--- config.mk ---
export PLATFORM = asap7
export DESIGN_NAME = round_robin_arbiter
export DESIGN_NICKNAME = d
export VERILOG_FILES = /design/src/rtl/round_robin_arbiter_pkg.sv /design/src/rtl/round_robin_arbiter_mux.sv /design/src/rtl/round_robin_arbiter.sv
export SDC_FILE = /design/constraint.sdc
export NUM_CORES = 1
export LEC_CHECK = 0
export BUFFER_PORTS_ARGS = -buffer_cell BUFx4_ASAP7_75t_R
export CAP_MARGIN = 15
export CORE_UTILIZATION = 50
export CORNER = TC
export DETAILED_ROUTE_END_ITERATION = 8
export GPL_TIMING_DRIVEN = 0
export PLACE_DENSITY = 0.79
export SKIP_LAST_GASP = 1
export SLEW_MARGIN = 0
export SYNTH_ARGS = -nofsm -noshare
export SYNTH_HDL_FRONTEND = slang
export SYNTH_SLANG_ARGS = --single-unit
--- constraint.sdc ---
# times in ps, capacitances in fF
create_clock -name Clock -period 725 [get_ports Clock]
set_input_delay 72.5 -clock Clock [delete_from_list [all_inputs] [get_ports Clock]]
set_output_delay 72.5 -clock Clock [all_outputs]
set_load 3 [all_outputs]
--- src/rtl/round_robin_arbiter_pkg.sv ---
// round_robin_arbiter_pkg: FSM state encodings, default hold limit and the rotating-priority pick function
package round_robin_arbiter_pkg;
  typedef enum logic [1:0] {IDLE = 2'd0, BUSY = 2'd1, GAP = 2'd2} state_t;
  localparam int HOLD_MAX_DEFAULT = 16;
  function automatic logic [1:0] rr_pick(input logic [3:0] req, input logic [1:0] ptr);
    logic [1:0] idx;
    rr_pick = ptr;
    for (int k = 3; k >= 0; k--) begin
      idx = ptr + 2'(k);
      if (req[idx]) rr_pick = idx;
    end
  endfunction
endpackage

--- src/rtl/round_robin_arbiter_mux.sv ---
// Mux4a1: 4-to-1 data multiplexer; selector picks one of in0..in3 onto out
module Mux4a1 #(
  parameter int WIDTH = 8
) (
  input  logic [1:0]       selector,
  input  logic [WIDTH-1:0] in0,
  input  logic [WIDTH-1:0] in1,
  input  logic [WIDTH-1:0] in2,
  input  logic [WIDTH-1:0] in3,
  output logic [WIDTH-1:0] out
);
  always_comb out = selector[1] ? (selector[0] ? in3 : in2) : (selector[0] ? in1 : in0);
endmodule

--- src/rtl/round_robin_arbiter.sv ---
// round_robin_arbiter: 4-way round-robin arbiter with hold limit; Clock/Reset_n, Request[3:0], Input0..3 in; Grant, Selector, Output, Valid out
module round_robin_arbiter
  import round_robin_arbiter_pkg::*;
#(
  parameter int WIDTH    = 8,
  parameter int HOLD_MAX = HOLD_MAX_DEFAULT
) (
  input  logic             Clock,
  input  logic             Reset_n,
  input  logic [3:0]       Request,
  input  logic [WIDTH-1:0] Input0,
  input  logic [WIDTH-1:0] Input1,
  input  logic [WIDTH-1:0] Input2,
  input  logic [WIDTH-1:0] Input3,
  output logic [3:0]       Grant,
  output logic [1:0]       Selector,
  output logic [WIDTH-1:0] Output,
  output logic             Valid
);
  state_t state, state_nx;
  logic [3:0] grant_nx;
  logic [1:0] sel_nx, ptr, ptr_nx, win;
  logic [7:0] count, count_nx;
  logic at_max, drop;
  assign win    = rr_pick(Request, ptr);
  assign at_max = count == 8'(HOLD_MAX);
  assign drop   = !Request[Selector] || (at_max && |(Request & ~Grant));
  assign Valid  = |Grant;
  always_comb begin
    state_nx = state;
    grant_nx = Grant;
    sel_nx   = Selector;
    ptr_nx   = ptr;
    count_nx = count;
    if (state == BUSY) begin
      state_nx = drop ? GAP : BUSY;
      grant_nx = drop ? 4'b0 : Grant;
      ptr_nx   = drop ? Selector + 2'd1 : ptr;
      count_nx = drop ? 8'd0 : (at_max ? 8'd1 : count + 8'd1);
    end else if (|Request) begin
      state_nx = BUSY;
      grant_nx = 4'b1 << win;
      sel_nx   = win;
      count_nx = 8'd1;
    end else begin
      state_nx = IDLE;
    end
  end
  always_ff @(posedge Clock or negedge Reset_n) begin
    if (!Reset_n) begin
      state    <= IDLE;
      Grant    <= 4'b0;
      Selector <= 2'd0;
      ptr      <= 2'd0;
      count    <= 8'd0;
    end else begin
      state    <= state_nx;
      Grant    <= grant_nx;
      Selector <= sel_nx;
      ptr      <= ptr_nx;
      count    <= count_nx;
    end
  end
  Mux4a1 #(.WIDTH(WIDTH)) u_mux (
    .selector(Selector),
    .in0(Input0),
    .in1(Input1),
    .in2(Input2),
    .in3(Input3),
    .out(Output)
  );
endmodule

Word level (Yosys, flattened, before mapping):

Cells that the tools add are included.
Widths: inputs -> output; s select.

* register bits after elaboration: 18
* word-level logic and storage cells: 59

* add/subtract/negate cells: 5
* $lt $le $gt $ge: 5
* equality and inequality tests: 3
* shift operators: 1
* muxes and demuxes: 27
* bitwise operators: 3
* reductions and logical operators: 10

Operators by type and width (count)
* $mux 8: 7
* $lt 2x3->1 const B: 5
* $mux 2: 6
* $mux 4: 3
* $reduce_or 4->1: 3
* $bmux 1 s2: 5
* $add 8x1->8 const B: 1
* $eq 8x5->1 const B: 1
* $mux 1: 6
* $reduce_and 2->1: 3
* $add 2x1->2 const B: 2
* $add 2x2->2 const B: 2
* $and 4x4->4: 1
* $not 4->4: 1
* $shl 1x2->4 const A: 1
* $eq 2x1->1 const B: 1
* $ne 2x2->1 const B: 1
* $reduce_bool 2->1: 1
* $logic_and 1x1->1: 1
* $logic_not 1->1: 1
* $logic_or 1x1->1: 1
* $not 1->1: 1

Logic depth before layout (Yosys ltp):

Gate-level depths: netlist of run 1.

* depth in word-level cells: 10
* depth in mapped cells: 6
* gate-level depth less buffers: 5

Cells and area by module:

A second synthesis of run 1 with hierarchy kept.

* cells, all modules: 185
* area, all modules: 23.109 um2

By module, submodules not included
* round_robin_arbiter: times used 1, cells each 125, area an instance 17.452 um2, seq. area each 6.823 um2
* Mux4a1: times used 1, cells each 60, area an instance 5.657 um2, seq. area each 0.000 um2

Worst setup path before layout of run 1:

No wires, ideal clock.

* path kind: register to output
* from: register Selector[0]
* to: output port Output[0]
* arrival: 231.7 ps
* data required time: 652.5 ps
* slack: 420.8 ps
* stages on the path, launching flop included: 6
* cell sequence: DFFASRHQNx1 -> BUFx2 -> INVx1 -> BUFx2 -> AO21x1 -> OA21x2

* longest elaborated chain between the ends: 2

Ends and longest elaborated chain
* start, declared: line round_robin_arbiter.sv:16 `output logic [1:0] Selector,`
* start signal, assigned: line round_robin_arbiter.sv:59 `Selector <= sel_nx;`
* $mux 8: line round_robin_arbiter_mux.sv:12 `always_comb out = selector[1] ? (selector[0] ? in3 : in2) : (selector[0] ? in1 : in0);`
* $mux 8 *: line round_robin_arbiter_mux.sv:12
* end, declared: line round_robin_arbiter.sv:17 `output logic [WIDTH-1:0] Output,`

Every way passes the cells marked *; elsewhere a longest branch is shown, timed or not.

Worst setup path after layout of run 1:

Same ends and word-level chain as after synthesis.

==> results of run 1 <==
## cell families after synthesis
kind of cell | Yosys count | share of synthesized area
AO/OA/AOI/OAI | 62 | 0.305
flip-flops | 18 | 0.319
other | 1 | 0.00204
buffers and inverters | 26 | 0.0682
XOR/XNOR | 2 | 0.0157
AND/OR/NAND/NOR | 68 | 0.290
## layout make-up
type | instances | area (sq um)
Fill cell | 217 | 11.3
Multi-Input combinational cell | 132 | 13.1
Tap cell | 46 | 1.34
Inverter | 19 | 0.831
Timing Repair Buffer | 50 | 5.10
Sequential cell | 18 | 6.82
Tie cell | 18 | 0.787
Buffer | 7 | 0.627
Clock buffer | 4 | 0.394
## synth_stat cells
| cell | instances | area, sq um |
|---|---|---|
| AO221x2 | 2 | 0.321 |
| OR4x2 | 1 | 0.117 |
| OR2x2 | 9 | 0.787 |
| NAND2x1 | 7 | 0.612 |
| NOR2x1 | 7 | 0.612 |
| AO22x1 | 1 | 0.131 |
| AO32x1 | 5 | 0.583 |
| AO21x1 | 28 | 2.45 |
| OR3x1 | 5 | 0.437 |
| BUFx6f | 1 | 0.146 |
| INVx1 | 19 | 0.831 |
| AND5x1 | 1 | 0.117 |
| BUFx4f | 1 | 0.117 |
| AND3x1 | 6 | 0.525 |
| NAND2x2 | 1 | 0.146 |
| BUFx2 | 5 | 0.365 |
| OR4x1 | 1 | 0.102 |
| NOR3x1 | 1 | 0.160 |
| AO21x2 | 1 | 0.102 |
| AND4x1 | 4 | 0.408 |
| AOI221x1 | 1 | 0.204 |
| XOR2x1 | 1 | 0.175 |
| TIEHIx1 | 1 | 0.0437 |
| AO221x1 | 3 | 0.437 |
| OA211x2 | 3 | 0.350 |
| AND2x2 | 25 | 2.19 |
| OA21x2 | 13 | 1.33 |
| DFFASRHQNx1 | 18 | 6.82 |
| OAI22x1 | 1 | 0.146 |
| XOR2x2 | 1 | 0.160 |
| AOI21x1 | 4 | 0.467 |
## metrics by stage
step	setup WS (ps)	hold slack, ps	util	cell area (sq um)
after floorplan	421	51.3	-	22.1
after detailed placement	384	73.0	0.710	28.6
final	328	27.1	0.720	29.0
after global placement	386	70.9	0.710	28.6
after global routing	316	24.5	0.720	29.0
after CTS	328	26.3	0.720	29.0
## worst max-delay path, cell delays in order, from the launching register on
cell and delay (ps):
DFFASRHQNx1 79, BUFx2 40, INVx1 35, BUFx2 43
AO21x1 28, OA21x2 23, BUFx4 28
## flip-flops by register name, summed over array words and instances, names as in the netlist
| name | cells |
|---|---|
| count | 8 |
| state | 2 |
| Selector | 2 |
| ptr | 2 |
| Grant | 4 |
## per-layer routing
metal	share of wire	wire length, um
M7	0	0
M6	0	0
M5	0.027	14
M4	0.13	68
M3	0.46	239
M2	0.37	194
## final timing paths
check,start,to,slack (ps),cells after the start
min in group Clock,ptr[0]$_DFFE_PN0P_,ptr[0]$_DFFE_PN0P_,71,1
max in group asynchronous,Reset_n,count[2]$_DFFE_PN0P_,682,1
min reg2reg,ptr[0]$_DFFE_PN0P_,ptr[0]$_DFFE_PN0P_,71,1
max,Selector[0]$_DFFE_PN0P_,Output[0],328,6
max reg2reg,count[0]$_DFFE_PN0P_,ptr[1]$_DFFE_PN0P_,452,5
min,Reset_n,count[7]$_DFFE_PN0P_,27,1
## cell usage in the layout (no fill, tap or decap)
| cell | n |
|---|---|
| AO21x2 | 1 |
| NAND2x1 | 7 |
| OA211x2 | 3 |
| AOI221x1 | 1 |
| AOI21x1 | 4 |
| OA21x2 | 13 |
| XOR2x2 | 1 |
| DFFASRHQNx1 | 18 |
| OR2x2 | 9 |
| OR4x1 | 1 |
| NAND2x2 | 1 |
| BUFx8 | 1 |
| AND3x1 | 6 |
| XOR2x1 | 1 |
| BUFx4 | 50 |
| OAI22x1 | 1 |
| AO32x1 | 5 |
| NOR3x1 | 1 |
| BUFx6f | 1 |
| OR3x1 | 5 |
| INVx1 | 19 |
| BUFx4f | 1 |
| AND4x1 | 4 |
| AO221x1 | 3 |
| AND2x2 | 25 |
| AND5x1 | 1 |
| AO22x1 | 1 |
| BUFx2 | 8 |
| AO21x1 | 28 |
| NOR2x1 | 7 |
| TIEHIx1 | 18 |
| AO221x2 | 2 |
| OR4x2 | 1 |
## power by group through the flow
stage | sequential, mW | combinational, mW | clock (mW)
3_5_place_dp | 0.0500 | 0.171 | 0
4_1_cts | 0.0491 | 0.172 | 0.0181
3_3_place_gp | 0.0497 | 0.169 | 0
6_report | 0.0492 | 0.172 | 0.0181
5_1_grt | 0.0500 | 0.178 | 0.0189
2_1_floorplan | 0.0484 | 0.127 | 0
==> flow_metrics.env, run 1 <==
export IMPL_top_level_ports=53
export IMPL_row_count=23
export IMPL_finalHoldViolations=0
export IMPL_switching_share=0.418
export IMPL_post_route_period_util=0.548
export IMPL_slew_headroom=0.798
export IMPL_drtIter0Drc=50
export IMPL_avgSynthCellArea_sq_um=0.121
export IMPL_cp_required_ps=653
export IMPL_setup_tns_ps=0
export IMPL_clkSlewWorstSetupHoldPaths_ps=32
export IMPL_drt_wl_total_um=518
export IMPL_synth_seq_cells=18
export IMPL_globalRoutem2Util=0.205
export IMPL_maxCapViolations=0
export IMPL_yosysSeqAreaShare=0.319
export IMPL_endpoint_kind="output pin"
export IMPL_numPortBuffers=50
export IMPL_place_inst=290
export IMPL_cts_made_buffers=3
export IMPL_post_cts_resized=0
export IMPL_core_sq_um=40.2
export IMPL_clkPwrFrac=0.076
export IMPL_via_count=1875
export IMPL_die_w_um=8.54
export IMPL_grt_pass1_wl_um=798
export IMPL_cellPowerDensity_mw_per_mm2=8240
export IMPL_dieArea_sq_um=72.9
export IMPL_antenna_left=0
export IMPL_place_congestion=0.589
export IMPL_routed_via_density=6.38
export IMPL_die_y_um=8.54
export IMPL_synth_distinct_cells=31
export IMPL_p_switching_mw=0.0999
export IMPL_hpwl_um=415
export IMPL_syn2layout_area_growth_pct=35.4
export IMPL_total_power_mw=0.239
export IMPL_start_util=0.532
export IMPL_fin_nets=287
export IMPL_cp_arrival_ps=325
export IMPL_start_kind="register"
export IMPL_wl_per_cell_um=1.76
export IMPL_hp_class="in -> async"
export IMPL_fin_worst_skew_ps=3.68
export IMPL_cts_hold_buf=0
export IMPL_rsz0062_at_grt="no"
export IMPL_p_int_mw=0.139
export IMPL_clkLatencyLatePin_ps=45
export IMPL_timing_fmax_mhz=2520
export IMPL_use_m3=0.178
export IMPL_grt_pass1_vias=1740
export IMPL_worstMarginPinSlew_ps=64.6
export IMPL_cts_root_buf="BUFx2"
export IMPL_grt_max_degree=19
export IMPL_cts_sinks=18
export IMPL_cts_tree="done"
export IMPL_path_class="reg -> out"
export IMPL_netlist_area_sq_um=21.4
export IMPL_drv_slew=0
export IMPL_gr_usage_all_layers=0.0892
export IMPL_grt_busiest_layer="M2"
export IMPL_h_tree_depth=1
export IMPL_period_needed_ps=397
export IMPL_drcViolationCount=0
export IMPL_clockBufferDepth=2
export IMPL_use_m4=0.0248
export IMPL_setup_viol=0
export IMPL_p_seq_frac=0.206
export IMPL_grt_overflow=0
export IMPL_num_antenna_cells=0
export IMPL_yosysWarnings=1
export IMPL_ir_worst_vdd_uv=2760
export IMPL_dr_pass1_iters=3
export IMPL_finalNonFillerCells=294
export IMPL_power_leakage_nw=22.3
export IMPL_status="complete, no violations"
export IMPL_critPathMaxFanout=10
export IMPL_p_comb_frac=0.718
export IMPL_postCtsSetupBuffers=0
export IMPL_drive_gt1_frac=0.472
export IMPL_synth_cells=177
Note: power is estimated with default switching activity, not from simulation.
==> inputs of run 2 (changes only) <==
clock period = 399 ps   (was 725 ps; I/O delays follow)
==> run 2 against run 1 <==
Compared with the run above:
- combinational power rose by 81%
- via count barely moved
- critical endpoint unchanged
- core utilization rose by 0.18 points
- largest power group unchanged
- highest routed layer unchanged
- clock power rose by 81%
==> flow_metrics.env, run 2 (synthesized netlist as in run 1, its figures left out) <==
export IMPL_die_y_um=8.54
export IMPL_grt_pass1_wl_um=798
export IMPL_maxCapViolations=0
export IMPL_grt_overflow=0
export IMPL_clkLatencyLatePin_ps=45
export IMPL_core_sq_um=40.2
export IMPL_h_tree_depth=1
export IMPL_fin_util=0.722
export IMPL_drtIter0Drc=60
export IMPL_num_antenna_cells=0
export IMPL_cts_sinks=18
export IMPL_drv_slew=0
export IMPL_grt_max_degree=19
export IMPL_slew_headroom=0.798
export IMPL_dr_pass1_iters=3
export IMPL_numPortBuffers=50
export IMPL_endpoint_kind="output pin"
export IMPL_wl_per_cell_um=1.75
export IMPL_place_congestion=0.589
export IMPL_via_count=1876
export IMPL_cpMaxStageDelayCell="DFFASRHQNx1"
export IMPL_syn2layout_area_growth_pct=35.8
export IMPL_final_area_sq_um=29.0
export IMPL_cts_tree="done"
export IMPL_cpMostUsedCell="BUFx2"
export IMPL_path_class="reg -> out"
export IMPL_placed_cell_area_sq_um=28.6
export IMPL_clkSlewWorstSetupHoldPaths_ps=32
export IMPL_top_level_ports=53
export IMPL_finalHoldViolations=0
export IMPL_drt_wl_total_um=516
export IMPL_max_flop_register="count"
export IMPL_finalNonFillerCells=295
export IMPL_ir_worst_vdd_uv=5000
export IMPL_post_route_period_util=0.914
export IMPL_cts_made_buffers=3
export IMPL_clockBufferDepth=2
export IMPL_setup_viol=0
export IMPL_grt_pass1_vias=1746
export IMPL_final_common_cell="BUFx4"
export IMPL_place_inst=290
export IMPL_cp_required_ps=359
export IMPL_hpwl_um=415
export IMPL_timing_fmax_mhz=2740
export IMPL_power_leakage_nw=22.4
export IMPL_period_needed_ps=365
export IMPL_final_seq_area_sq_um=6.82
export IMPL_final_cell_mix="BUFx4, AO21x1, AND2x2, INVx1"
export IMPL_worst_path_largest_cell_delay_ps=79
export IMPL_drive_gt1_frac=0.474
export IMPL_antenna_left=0
export IMPL_largest_register_ffs=8
export IMPL_setup_tns_ps=0
export IMPL_hp_class="in -> async"
export IMPL_critPathMaxFanout=10
export IMPL_cellPowerDensity_mw_per_mm2=14900
export IMPL_gr_usage_all_layers=0.0892
export IMPL_fillers=216
export IMPL_top_regs="count x8, Grant x4"
export IMPL_fin_nets=288
export IMPL_routed_via_density=6.36
export IMPL_status="complete, no violations"
export IMPL_multi_input_area_sq_um=13.1
export IMPL_row_count=23
export IMPL_worstMarginPinSlew_ps=64.6
export IMPL_cp_cell_sequence="BUFx2 > INVx1 > BUFx2 > AO21x1 > OA21x2 > BUFx4"
export IMPL_fin_worst_skew_ps=3.72
export IMPL_drcViolationCount=0
export IMPL_dieArea_sq_um=72.9
export IMPL_die_w_um=8.54
export IMPL_rsz0062_at_grt="no"
export IMPL_cp_arrival_ps=325
export IMPL_start_kind="register"
export IMPL_cts_root_buf="BUFx2"
export IMPL_start_util=0.532
## run 2: through the flow
stage	setup WS [ps]	hold WS (ps)	total power [mW]
floorplan	127	18.7	0.318
global placement	92.2	48.8	0.398
detailed placement	90.9	49.4	0.402
CTS	34.8	9.53	0.435
global route	23.1	7.89	0.449
finish	34.5	9.84	0.434
## run 2: metal layers
metal | vias up | wire length [um] | track usage
M5 | 0 | 14 | 0.0267
M3 | 125 | 239 | 0.179
M4 | 12 | 67 | 0.0248
M2 | 996 | 194 | 0.205
M1 | 743 | - | -
M6 | 0 | 0 | 0
M7 | - | 0 | 0
## run 2: final timing paths
check	from	endpoint	slack, ps	cells after the start
setup / recovery	Selector[0]$_DFFE_PN0P_	Output[0]	34	6
hold / removal	Reset_n	count[7]$_DFFE_PN0P_	10	2
setup reg to reg	count[0]$_DFFE_PN0P_	ptr[1]$_DFFE_PN0P_	126	5
hold reg to reg	ptr[0]$_DFFE_PN0P_	ptr[0]$_DFFE_PN0P_	71	1
max in group asynchronous	Reset_n	count[2]$_DFFE_PN0P_	372	2
min in group Clock	Request[0]	Selector[1]$_DFFE_PN0P_	53	4
## run 2: area by class of cell
type / instances / area share
multi-input cells: 132 / 0.450
flip-flops and latches: 18 / 0.235
repair buffers: 51 / 0.178
well taps: 46 / 0.0462
inverters: 19 / 0.0286
tie cells: 18 / 0.0271
plain buffers: 7 / 0.0216
clock buffers: 4 / 0.0136
## run 2: critical path, delay by kind of cell, from the launching register on
family                 cells  cell delay (ps)
buffers and inverters      4              146
DFF                        1               79
AOI/OAI and AO/OA          2               52
## run 2: power breakdown
group          internal (mW)  switching, mW
Sequential            0.0691         0.0203
Combinational          0.167          0.144
Clock                 0.0161         0.0167
## run 2: timing repair
action	CTS	global route
setup endpoints to repair	0	0
gates resized for setup	0	0
setup buffers	0	0
endpoints found under the hold margin	18	0
hold buffers	1	0
